**src/rtl/mac_pkg.sv**
```systemverilog
// rtl/mac_pkg.sv - shared state encoding and default widths for the mac_acc dot-product accumulator
package mac_pkg;

  typedef enum logic [1:0] {
    IDLE  = 2'd0,
    ACCUM = 2'd1,
    HOLD  = 2'd2
  } state_t;

  localparam int DEF_P_WIDTH   = 16;
  localparam int DEF_ACC_WIDTH = 24;
  localparam int DEF_N_TERMS   = 16;

endpackage

```
**src/rtl/sat_add.sv**
```systemverilog
// rtl/sat_add.sv - signed accumulator adder; clamps on overflow when MAC_ACC_SAT_EN is defined, wraps otherwise
module sat_add import mac_pkg::*; #(
  parameter int ACC_WIDTH = DEF_ACC_WIDTH
) (
  input  logic signed [ACC_WIDTH-1:0] i_a,
  input  logic signed [ACC_WIDTH-1:0] i_b,
  output logic signed [ACC_WIDTH-1:0] o_sum,
  output logic                        o_ovf
);

  logic signed [ACC_WIDTH-1:0] w_raw;
  assign w_raw = i_a + i_b;

`ifdef MAC_ACC_SAT_EN
  // Overflow only when both operands share a sign the raw sum does not.
  logic w_ovf;
  assign w_ovf = (i_a[ACC_WIDTH-1] == i_b[ACC_WIDTH-1]) &&
                 (w_raw[ACC_WIDTH-1] != i_a[ACC_WIDTH-1]);
  assign o_ovf = w_ovf;
  assign o_sum = !w_ovf ? w_raw :
                 i_a[ACC_WIDTH-1] ? {1'b1, {(ACC_WIDTH-1){1'b0}}}
                                  : {1'b0, {(ACC_WIDTH-1){1'b1}}};
`else
  assign o_ovf = 1'b0;
  assign o_sum = w_raw;
`endif

endmodule

```
**src/rtl/mac_acc.sv**
```systemverilog
// rtl/mac_acc.sv - accumulates N_TERMS signed products into one held result (saturation: MAC_ACC_SAT_EN)
module mac_acc import mac_pkg::*; #(
  parameter int P_WIDTH   = DEF_P_WIDTH,
  parameter int ACC_WIDTH = DEF_ACC_WIDTH,
  parameter int N_TERMS   = DEF_N_TERMS
) (
  input  logic                        clk,
  input  logic                        n_rst,
  input  logic                        clr,
  input  logic                        in_valid,
  input  logic signed [P_WIDTH-1:0]   in_data,
  output logic                        in_ready,
  output logic                        out_valid,
  input  logic                        out_ready,
  output logic signed [ACC_WIDTH-1:0] out_data,
  output logic                        sat
);

  localparam int CW = $clog2(N_TERMS + 1);

  state_t                      r_state;
  state_t                      w_next;
  logic signed [ACC_WIDTH-1:0] r_acc;
  logic        [CW-1:0]        r_count;
  logic                        r_sat;

  logic                        w_accept;
  logic signed [ACC_WIDTH-1:0] w_ext;
  logic signed [ACC_WIDTH-1:0] w_a;
  logic signed [ACC_WIDTH-1:0] w_sum;
  logic                        w_ovf;
  logic        [CW-1:0]        w_cnt_next;

  assign w_accept   = in_valid && in_ready;
  assign w_ext      = ACC_WIDTH'(in_data);
  assign w_a        = (r_state == IDLE) ? '0 : r_acc;
  assign w_cnt_next = (r_state == IDLE) ? CW'(1) : r_count + CW'(1);

  sat_add #(.ACC_WIDTH(ACC_WIDTH)) u_sat_add (
    .i_a   (w_a),
    .i_b   (w_ext),
    .o_sum (w_sum),
    .o_ovf (w_ovf)
  );

  always_ff @(posedge clk or negedge n_rst) begin
    if (!n_rst) begin
      r_state <= IDLE;
      r_acc   <= '0;
      r_count <= '0;
      r_sat   <= 1'b0;
    end else if (clr) begin
      r_state <= IDLE;
      r_acc   <= '0;
      r_count <= '0;
      r_sat   <= 1'b0;
    end else begin
      r_state <= w_next;
      if (w_accept) begin
        r_acc   <= w_sum;
        r_count <= w_cnt_next;
        r_sat   <= ((r_state == IDLE) ? 1'b0 : r_sat) | w_ovf;
      end else if (r_state == HOLD && out_ready) begin
        r_acc   <= '0;
        r_count <= '0;
        r_sat   <= 1'b0;
      end
    end
  end

  always_comb begin
    w_next = r_state;
    case (r_state)
      IDLE, ACCUM: if (w_accept && w_cnt_next == CW'(N_TERMS)) w_next = HOLD;
                   else if (w_accept) w_next = ACCUM;
      HOLD:        if (out_ready) w_next = IDLE;
      default:     w_next = IDLE;
    endcase
  end

  always_comb begin
    in_ready  = (r_state != HOLD);
    out_valid = (r_state == HOLD);
    out_data  = r_acc;
    sat       = r_sat;
  end

endmodule

```
**config.mk**
```make
export PLATFORM = ihp-sg13g2
export DESIGN_NAME = mac_acc
export DESIGN_NICKNAME = d
export VERILOG_FILES = /design/src/rtl/mac_pkg.sv /design/src/rtl/sat_add.sv /design/src/rtl/mac_acc.sv
export SDC_FILE = /design/constraint.sdc
export NUM_CORES = 1
export LEC_CHECK = 0
export BUFFER_PORTS_ARGS = -buffer_cell sg13g2_buf_2
export CORE_MARGIN = 17
export CORE_UTILIZATION = 25
export DETAILED_ROUTE_END_ITERATION = 8
export PLACE_DENSITY_LB_ADDON = 0.2
export SLEW_MARGIN = 20
export SYNTH_ARGS = -nofsm -noshare
export SYNTH_HDL_FRONTEND = slang
export SYNTH_SLANG_ARGS = --single-unit
export TNS_END_PERCENT = 5
```
**constraint.sdc**
```tcl
create_clock -name clk -period 2.1 [get_ports clk]
set_input_delay 0.315 -clock clk [delete_from_list [all_inputs] [get_ports clk]]
set_output_delay 0.315 -clock clk [all_outputs]
set_load 0.02 [all_outputs]
```
# ---- After elaboration in Yosys (flattened, before gate mapping)
# Cells that the tools add are included.
dict set report op_classes {
  add_sub_neg 2
  eq_ne 7
  mux 17
  reduce_logical 8
}
# cell count
set ops {}
lappend ops {{two-way mux 24 bit} 4}
lappend ops {{adder 24 x 16 -> 24 bit} 1}
lappend ops {{two-way mux 5 bit} 4}
lappend ops {{two-way mux 2 bit} 4}
lappend ops {{!= test 3 x 2 -> 1 bit (second input constant)} 2}
lappend ops {{adder 5 x 1 -> 5 bit (second input constant)} 1}
lappend ops {{equality test 5 bit (second input constant)} 1}
lappend ops {{two-way mux 1 bit} 4}
lappend ops {{!= test 4 bit (second input constant)} 1}
lappend ops {{one-hot mux 2 bit (2 select lines)} 1}
lappend ops {{AND reduction 2 bit} 2}
lappend ops {{logical AND 1 bit} 3}
lappend ops {{nonzero test 3 bit} 1}
lappend ops {{equality test 2 x 1 -> 1 bit (second input constant)} 1}
lappend ops {{equality test 2 bit (second input constant)} 1}
lappend ops {{logical NOT 2 bit} 1}
lappend ops {{!= test 2 bit (second input constant)} 1}
lappend ops {{OR reduction 2 bit} 1}
dict set report word_totals {
  register_bits 32
  output_inout_bits 27
}

# ---- Depth between registers and ports, before layout
# Gate-level depths: netlist of the first run.
dict set report depth {
  word_depth 7
  ltp_mapped 13
  ltp_nobuf 9
}

# ---- By module
# From an unflattened synthesis of the first run, not the netlist that was laid out.
dict set report hier_totals {
  hier_cells 355
  hier_area_um2 4682.8
}
# module instances cells_each area_per_inst_um2
set by_module_without_submodules {}
lappend by_module_without_submodules {mac_acc 1 176 2792.4}
lappend by_module_without_submodules {sat_add 1 179 1890.5}

# ---- Worst setup path after synthesis of the first run
# Ideal clock, no wire load.
dict set report synth_path {
  path_type {reg-to-reg}
  from {reg r_acc[9], in the netlist out_data[9]}
  to {reg r_acc[20], in the netlist out_data[20]}
  arrival_ps 1632
  t_required_ps 1981
  slack_ps 349
  stages_incl_launch_ff 13
  n_path_buf 3
  period_less_slack_ps 1751
  path_cell_list {dfrbpq_1 > buf_4 > nand2b_1 > nor4_1 > nor3_1 > o21ai_1 > a221oi_1 > buf_4 > o21ai_1 > buf_4 > mux2_1 > a21o_1 > a21o_1}
}
dict set report synth_via {
  elab_chain_len 4
}
# element line
set synth_lines {}
lappend synth_lines {{start, declared} mac_acc.sv:23} ;# logic signed [ACC_WIDTH-1:0] r_acc;
lappend synth_lines {{start signal, assigned} mac_acc.sv:60} ;# r_acc <= w_sum;
lappend synth_lines {{two-way mux 24 bit} mac_acc.sv:36} ;# assign w_a = (r_state == IDLE) ? '0 : r_acc;
lappend synth_lines {{adder 24 x 16 -> 24 bit} sat_add.sv:12} ;# assign w_raw = i_a + i_b;
lappend synth_lines {{two-way mux 24 bit} mac_acc.sv:59} ;# if (w_accept) begin
lappend synth_lines {{two-way mux 24 bit} mac_acc.sv:52} ;# end else if (clr) begin
# Every way passes these cells.
# A chain may end at the register's enable or synchronous reset.

# ---- Worst setup path in the final report of the first run
dict set report layout_path {
  from {reg r_state[1]}
  to {reg r_acc[20], in the netlist out_data[20]}
}
dict set report layout_via {
  elab_chain_len 5
}
# element line
set layout_lines {}
lappend layout_lines {{start, declared} mac_acc.sv:21} ;# state_t r_state;
lappend layout_lines {{start signal, assigned} mac_acc.sv:58} ;# r_state <= w_next;
lappend layout_lines {{logical NOT 2 bit} mac_acc.sv:36}
lappend layout_lines {{two-way mux 24 bit} mac_acc.sv:36}
lappend layout_lines {{adder 24 x 16 -> 24 bit} sat_add.sv:12}
lappend layout_lines {{two-way mux 24 bit} mac_acc.sv:59}
lappend layout_lines {{two-way mux 24 bit} mac_acc.sv:52}
# Parallel ways exist; a longest one is shown, timed or not.

==> results of run 1 <==
-- sequential cells by signal, indices dropped and copies added (netlist names) --
signal	cells
r_state	2
out_data	24
r_count	5
-- cells in the final DEF, fill, tap and decap left out, types with 2 or more instances in the layout --
master and count:
buf_2 50, nor3_1 19, nand3_1 22, nand2b_1 14, dfrbpq_1 31, and4_1 2, buf_8 9, mux2_1 5
inv_1 20, nor2_1 27, nand3b_1 6, a221oi_1 16, nand2_1 52, a21o_1 18, or3_1 5, and2_1 13
xor2_1 5, a21oi_1 38, and3_1 10, buf_1 61, o21ai_1 61, xnor2_1 20, or2_1 8, nor4_1 7
a22oi_1 11, nor2b_1 10, nand4_1 4
-- final timing paths --
kind	startpoint	endpoint	slack, ns	cells after the start
max in group asynchronous	n_rst	out_data[19]	1.20	3
min reg2reg	r_count[3]	r_count[3]	0.30	1
max	r_state[1]	out_data[20]	0.19	11
min	r_count[3]	r_count[3]	0.30	1
max reg2reg	r_state[1]	out_data[20]	0.19	11
min in group asynchronous	n_rst	out_data[1]	0.34	1
-- layout make-up --
class	count	area, sq um
fillers	1656	16600
multi-input cells	375	3738
flip-flops and latches	31	1519
repair buffers	111	896.3
clock buffers	9	212.3
inverters	19	103.4
tie cells	1	7.258
clock inverters	1	5.443
-- worst max-delay path: cells and delay by family (launching register included) --
family                 cells  cell delay, ns
AO/OA/AOI/OAI              6            0.77
multiplexers               1            0.22
buffers and inverters      3            0.43
AND/OR/NAND/NOR            1            0.12
flip-flops                 1            0.25
-- stage by stage --
step	cells	setup slack (ns)	utilization [%]	hold slack [ns]	power (uW)
floorplan	477	0.3491	-	0.2713	1161
CTS	543	0.1370	27.91	0.2859	1789
detailed placement	533	0.06927	26.97	0.2856	1284
global route	547	0.01427	28.08	0.2862	1867
global placement	533	0.09318	26.97	0.2828	1282
finish	547	0.1898	28.08	0.2975	1779
-- logic make-up (layout without fill, tap and decap cells) --
family          count (synthesis)  in the layout  share of synthesized area [%]
flops                          31             31                          25.90
simple gates                  201            201                          30.60
xor+xnor                       25             25                          6.189
other cells                     1              1                         0.1238
compound gates                144            144                          25.21
buf+inv                        70            140                          10.43
mux                             5              5                          1.547
-- where the power goes --
group / switching (uW) / internal, uW
logic: 237 / 154
clock network: 183 / 315
registers: 38.3 / 850
-- layer usage --
metal	global-route usage [%]	routed length, um
Metal5	0	12
Metal2	14.08	7671
Metal4	0.1932	341
Metal3	9.507	6807
-- timing repair --
item	4_1_cts	5_1_grt
resized for setup	0	1
setup endpoints to repair	0	5
setup buffers	0	4
hold buffers	0	0
==> reports/results.ini, run 1 <==
[floorplanning]
fp.dieW_um = 187.2
io_pins = 48
std_cell_rows = 40
die_h_um = 187.2
fp.dieArea_sq_mm = 0.03503
start_util_pct = 25.41
fp.coreArea_sq_mm = 0.02308
n_tap_cell = 0

[yosys]
synth_nets = 498
netlist_area_sq_mm = 0.005864
yosys-top-cells-count = o21ai_1, nand2_1, a21oi_1, dfrbpq_1, nor2_1
synth_cell_type_count = 30
synth_top_area_share_pct = 25.90
synthFlopType = dfrbpq_1
synth_area_leaders = dfrbpq_1, o21ai_1, nand2_1
yosysMostFrequentCell = o21ai_1
synth-seq-cells = 31
synthCells = 477
yosysWarnings = 1
synth_top_area_cell = dfrbpq_1
syn_avg_cell_area_sq_um = 12.29
seq_area_frac_synth_pct = 25.90

[power]
cellLeakagePower_uw = 1.048
p_per_area_mw_per_mm2 = 274.6
vdd_drop_max_uv = 3639

[hold_path]
min_path_type = flip-flop to flip-flop

[route]
antenna_left = 0
wl_per_cell_um = 27.12
wl_mm = 14.83
drc = 0
viasPerCell = 6.433
drtPass1Iterations = 4
drt-initial-drc-count = 238
vias = 3519

[global_routing]
grt_usage_pct = 5.818
grt_pass1_wl_mm = 23.16
antenna_found_initial = 0
grt_overflow = 0
grt_max_degree = 9
grt_pass1_vias = 3561

[timing]
grt_setup_unrepaired = false
maxSlewHeadroom_pct = 87.65
maxSlewViolCount = 0
tns_ns = 0
finalCritPeriodShare_pct = 90.96
period_minus_slack_ns = 1.910
drv_fanout = 0
max_freq_mhz = 523.5
clock_skew_ns = 0.003279
tightest_slew_ns = 0.3095
setup_violations = 0
hold_viol_final = 0

[critical_path]
arrival_ns = 1.96
crit_slowest_cell = dfrbpq_1
start_kind = flip-flop
worstPathCellList = or2_1, buf_1, buf_2, a21oi_1, a221oi_1, buf_1, o21ai_1, o21ai_1, mux2_1, a21o_1, a21o_1
worstSetupEndpointType = flip-flop
crit_type = flip-flop to flip-flop
slowest_delay_ns = 0.25
critPathRequiredTime_ns = 2.15
critPathMaxFanout = 7

[layout]
final_nets = 569
antenna_cells = 0
syn_to_final_growth_pct = 10.52
fin_area_sq_mm = 0.006481
drive_gt1_share_pct = 10.97

[placement]
gp_congestion = 0.4596
hpwlAfterDp_mm = 11.77
io_buffers = 46
place_area_sq_mm = 0.006223

[cts]
clk_latency_ns = 0.17
cts_inserted_buffers = 9
clockBufferDepth = 2
htree_levels = 3
root_buffer = buf_8
cts_sinks = 31
clk_pin_slew_worst_paths_ns = 0.03
cts_tree = done

[job]
max_cap_violations = 0

[status]
outcome = finished, final reports clean

No activity file was read; power rests on OpenSTA's default activity.
==> run 2: changes to the inputs <==
--- a/config.mk
+++ b/config.mk
@@ -10,6 +10,7 @@
 export CORE_UTILIZATION = 25
 export DETAILED_ROUTE_END_ITERATION = 8
 export PLACE_DENSITY_LB_ADDON = 0.2
+export RECOVER_POWER = 100
 export SLEW_MARGIN = 20
 export SYNTH_ARGS = -nofsm -noshare
 export SYNTH_HDL_FRONTEND = slang
==> run 2 against run 1 <==
Net effect:
- first-iteration DRC count up 6.7%
- register-to-register slack about the same
- fmax down 0.38%
- clock-buffer cell count unchanged
- critical path type unchanged
- flip-flop and latch count unchanged
- largest cell class unchanged
- total power down 0.35%
==> reports/results.ini, run 2 (synthesized netlist as in run 1, its figures left out) <==
[route]
drt-initial-drc-count = 254
drc = 0
wl_per_cell_um = 27.09
wl_mm = 14.82
drtPass1Iterations = 5
antenna_left = 0
viasPerCell = 6.466
vias = 3537

[layout]
fill_cells = 1670
final_cell_mix = buf_1, o21ai_1, nand2_1
drive_gt1_share_pct = 6.033
final_nets = 569
seq_area_sq_mm = 0.001519
syn_to_final_growth_pct = 9.684
largest_register_ffs = 24
final_common_cell = buf_1
multi_input_area_sq_mm = 0.003738
antenna_cells = 0
final_util_pct = 27.87

[critical_path]
crit_type = flip-flop to flip-flop
crit_family = compound AO/OA/AOI/OAI gates
worstPathCellList = or2_1, buf_1, buf_2, a21oi_1, a221oi_1, buf_1, o21ai_1, o21ai_1, mux2_1, a21o_1, a21o_1
critPathMaxFanout = 7
worst-path-buf-inv = 3
arrival_ns = 1.97
worstSetupEndpointType = flip-flop
critPathRequiredTime_ns = 2.16
slowest_delay_ns = 0.26
start_kind = flip-flop
crit_slowest_cell = dfrbpq_1

[timing]
period_minus_slack_ns = 1.917
maxSlewHeadroom_pct = 87.57
tns_ns = 0
grt_setup_unrepaired = false
drv_fanout = 0
finalCritPeriodShare_pct = 91.31
setup_violations = 0
max_freq_mhz = 521.5
tightest_slew_ns = 0.3117
maxSlewViolCount = 0
hold_viol_final = 0
clock_skew_ns = 0.002925

[floorplanning]
std_cell_rows = 40
fp.coreArea_sq_mm = 0.02308
io_pins = 48
die_h_um = 187.2
fp.dieW_um = 187.2
start_util_pct = 25.41
fp.dieArea_sq_mm = 0.03503
n_tap_cell = 0

[power]
switching_share_pct = 25.93
p_per_area_mw_per_mm2 = 275.7
pwr-share-clk_pct = 28.2
seqPwrFrac_pct = 50.1
p_total_uw = 1773
internal_power_uw = 1312
p_switching_uw = 459.9
vdd_drop_max_uv = 3665
comb_power_share_pct = 21.7
cellLeakagePower_uw = 1.047

[global_routing]
grt_pass1_vias = 3561
grt_max_degree = 9
grt_pass1_wl_mm = 23.16
grt_overflow = 0
antenna_found_initial = 0
grt_usage_pct = 5.818

[placement]
io_buffers = 46
gp_congestion = 0.4596
hpwlAfterDp_mm = 11.77

[hold_path]
min_path_type = input pin to flip-flop

[job]
max_cap_violations = 0

[status]
outcome = finished, final reports clean

[cts]
cts_tree = done
clockBufferDepth = 2
root_buffer = buf_8
clk_pin_slew_worst_paths_ns = 0.03
cts_inserted_buffers = 9
clk_latency_ns = 0.17
cts_sinks = 31
htree_levels = 3

## run 2: cell types whose count changed in the layout (fill, tap and decap cells not counted)
cell	before	now
buf_2	50	23
buf_1	61	88
## run 2: power groups by stage
stage,clock [uW],combinational (uW),sequential (uW)
2_1_floorplan,0,264,896
3_3_place_gp,0,388,895
3_5_place_dp,0,389,895
4_1_cts,510,391,889
5_1_grt,534,430,894
6_report,501,384,888
## run 2: path summary, 6_finish.rpt
| kind | slack (ns) | start | cells past startpoint | to |
|---|---|---|---|---|
| setup / recovery | 0.18 | r_state[1] | 11 | out_data[20] |
| hold / removal | 0.30 | clr | 2 | r_state[1] |
| setup reg to reg | 0.18 | r_state[1] | 11 | out_data[20] |
| hold reg to reg | 0.30 | r_count[3] | 1 | r_count[3] |
| max in group asynchronous | 1.16 | n_rst | 3 | out_data[19] |
| min in group asynchronous | 0.39 | n_rst | 1 | out_data[1] |
## run 2: timing repair
item	CTS	global route
setup buffers	0	4
setup endpoints to repair	0	5
resized for setup	0	1
hold buffers	0	0
## run 2: through the flow
stage / hold WS (ns) / std cells / instance area (sq um) / setup WS, ns
after floorplan: 0.2713 / 477 / 5864 / 0.3491
after global placement: 0.2828 / 533 / 6223 / 0.09318
after detailed placement: 0.2856 / 533 / 6223 / 0.06927
after CTS: 0.2859 / 543 / 6441 / 0.1370
after global routing: 0.2862 / 547 / 6432 / 0.01427
final: 0.2990 / 547 / 6432 / 0.1825
## run 2: final cells by class
class                      count  share of cell area, %
multi-input combinational    375                  58.11
sequential                    31                  23.61
inverter                      19                  1.608
timing repair buffer         111                  13.17
clock inverter                 1                0.08463
tie                            1                 0.1128
clock buffer                   9                  3.300
## run 2: worst reg2reg max path: stages, from the launching register on
cell and delay [ns]:
dfrbpq_1 0.26, or2_1 0.12, buf_1 0.14, buf_2 0.16
a21oi_1 0.07, a221oi_1 0.15, buf_1 0.14, o21ai_1 0.09
o21ai_1 0.23, mux2_1 0.22, a21o_1 0.12, a21o_1 0.11
## run 2: routing by layer
layer / wire length, um / GRT usage [%]
Metal2: 7618 / 14.08
Metal3: 6788 / 9.507
Metal4: 366 / 0.1932
Metal5: 46 / 0
==> run 3: changes to the inputs <==
--- a/config.mk
+++ b/config.mk
@@ -9,8 +9,10 @@
 export CORE_MARGIN = 17
 export CORE_UTILIZATION = 25
 export DETAILED_ROUTE_END_ITERATION = 8
+export HOLD_SLACK_MARGIN = 0.12
 export PLACE_DENSITY_LB_ADDON = 0.2
 export RECOVER_POWER = 100
+export SETUP_SLACK_MARGIN = 0.5
 export SLEW_MARGIN = 20
 export SYNTH_ARGS = -nofsm -noshare
 export SYNTH_HDL_FRONTEND = slang
==> run 3 against run 2 <==
Net effect:
- global-route usage rose by 0.27 points
- critical endpoint is now out_data[19]
- critical path type unchanged
- first-iteration DRC count stayed put
- sequential power rose by 0.6%
==> reports/results.ini, run 3 (synthesized netlist as in run 1, its figures left out) <==
[cts]
cts_tree = done
clk_pin_slew_worst_paths_ns = 0.03
cts_inserted_buffers = 9
clockBufferDepth = 2
root_buffer = buf_8
clk_latency_ns = 0.17
cts_sinks = 31
htree_levels = 3

[critical_path]
r2r-end = out_data[19]
crit_type = flip-flop to flip-flop
r2r_start = r_state[1]
cp-startpoint = r_state[1]
start_kind = flip-flop
critPathMaxFanout = 5
r2r_slack_ns = 0.24
worstSetupEndpointType = flip-flop
r2r_cells = 14
arrival_ns = 1.91
critPathRequiredTime_ns = 2.15

[hold_path]
min_path_type = input pin to flip-flop
whs_path_depth = 2
hp-start = clr
whs_endpoint = r_state[1]

[floorplanning]
fp.coreArea_sq_mm = 0.02308
die_h_um = 187.2
n_tap_cell = 0
start_util_pct = 25.41
fp.dieW_um = 187.2
fp.dieArea_sq_mm = 0.03503
std_cell_rows = 40
io_pins = 48

[route]
wl_mm = 15.29
drc = 0
drtPass1Iterations = 4
viasPerCell = 6.429
wl_per_cell_um = 27.30
vias = 3600
antenna_left = 0
drt-initial-drc-count = 254

[timing]
maxSlewHeadroom_pct = 84.45
setup_violations = 0
hold_viol_final = 0
maxSlewViolCount = 0
tightest_slew_ns = 0.3898
drv_fanout = 0
tns_ns = 0
clock_skew_ns = 0.003922
grt_setup_unrepaired = true
finalCritPeriodShare_pct = 88.62
period_minus_slack_ns = 1.861
max_freq_mhz = 537.3

[layout]
largest_register_ffs = 24
drive_gt1_share_pct = 9.643
antenna_cells = 0
syn_to_final_growth_pct = 13.27
final_cell_mix = buf_1, o21ai_1, nand2_1
finalNonFillerCells = 560
final_common_cell = buf_1
final_nets = 576

[power]
p_per_area_mw_per_mm2 = 275.9
cellLeakagePower_uw = 1.032
p_total_uw = 1832
vdd_drop_max_uv = 1244

[status]
outcome = finished, final reports clean

[job]
max_cap_violations = 0

[global_routing]
antenna_found_initial = 0
grt_pass1_vias = 3664
grt_usage_pct = 6.088
grt_pass1_wl_mm = 24.44
grt_max_degree = 9
grt_overflow = 0

[placement]
gp_congestion = 0.4848
io_buffers = 46
hpwlAfterDp_mm = 11.91
dpl.cell_count = 532

## run 3: through the flow
| step | utilization [%] | worst slack, ns | hold WS [ns] | cell area, sq um |
|---|---|---|---|---|
| floorplan | - | 0.4040 | 0.2713 | 5951 |
| global placement | 27.03 | 0.03867 | 0.2896 | 6238 |
| detailed placement | 27.03 | 0.02671 | 0.2963 | 6238 |
| CTS | 28.90 | 0.3074 | 0.2850 | 6670 |
| global route | 28.78 | 0.02788 | 0.2906 | 6643 |
| finish | 28.78 | 0.2390 | 0.2979 | 6643 |
## run 3: routing by layer
layer / GRT usage, % / wire (um)
Metal2: 14.62 / 7555
Metal5: 0 / 15
Metal4: 0.02576 / 658
Metal3: 10.17 / 7058
## run 3: cell type report
type                            instances  area, sq um
Multi-Input combinational cell        375         3807
Inverter                               19        103.4
Timing Repair Buffer                  118        939.9
Clock buffer                           15        255.8
Tie cell                                1        7.258
Clock inverter                          1        5.443
Fill cell                            1678        16440
Sequential cell                        31         1524
## run 3: worst max-delay path by stage
stage,to,slack [ns]
detailed placement,out_data[19],0.03
finish,out_data[19],0.24
global route,out_data[19],0.03
CTS,out_data[20],0.31
floorplan,out_data[23],0.40
global placement,out_data[19],0.04
## run 3: critical path, cell delays in order (launching register included)
cell	delay, ns
dfrbpq_1	0.24
buf_8	0.11
o21ai_1	0.10
buf_1	0.10
nor4_2	0.19
nor3_2	0.06
o21ai_1	0.12
a221oi_1	0.10
buf_2	0.11
o21ai_1	0.13
buf_1	0.10
buf_1	0.06
a21o_1	0.10
a21oi_1	0.07
or3_1	0.15
## run 3: repair_timing
action | CTS | global route
setup buffers | 11 | 1
endpoints found under the setup margin | 15 | 25
pin swaps | 14 | 6
hold buffers | 0 | 0
resized for setup | 18 | 2
## run 3: report_power, final
group | total, uW | internal (uW) | switching [uW]
Combinational | 392 | 153 | 239
Clock | 548 | 348 | 199
Sequential | 893 | 851 | 41.9
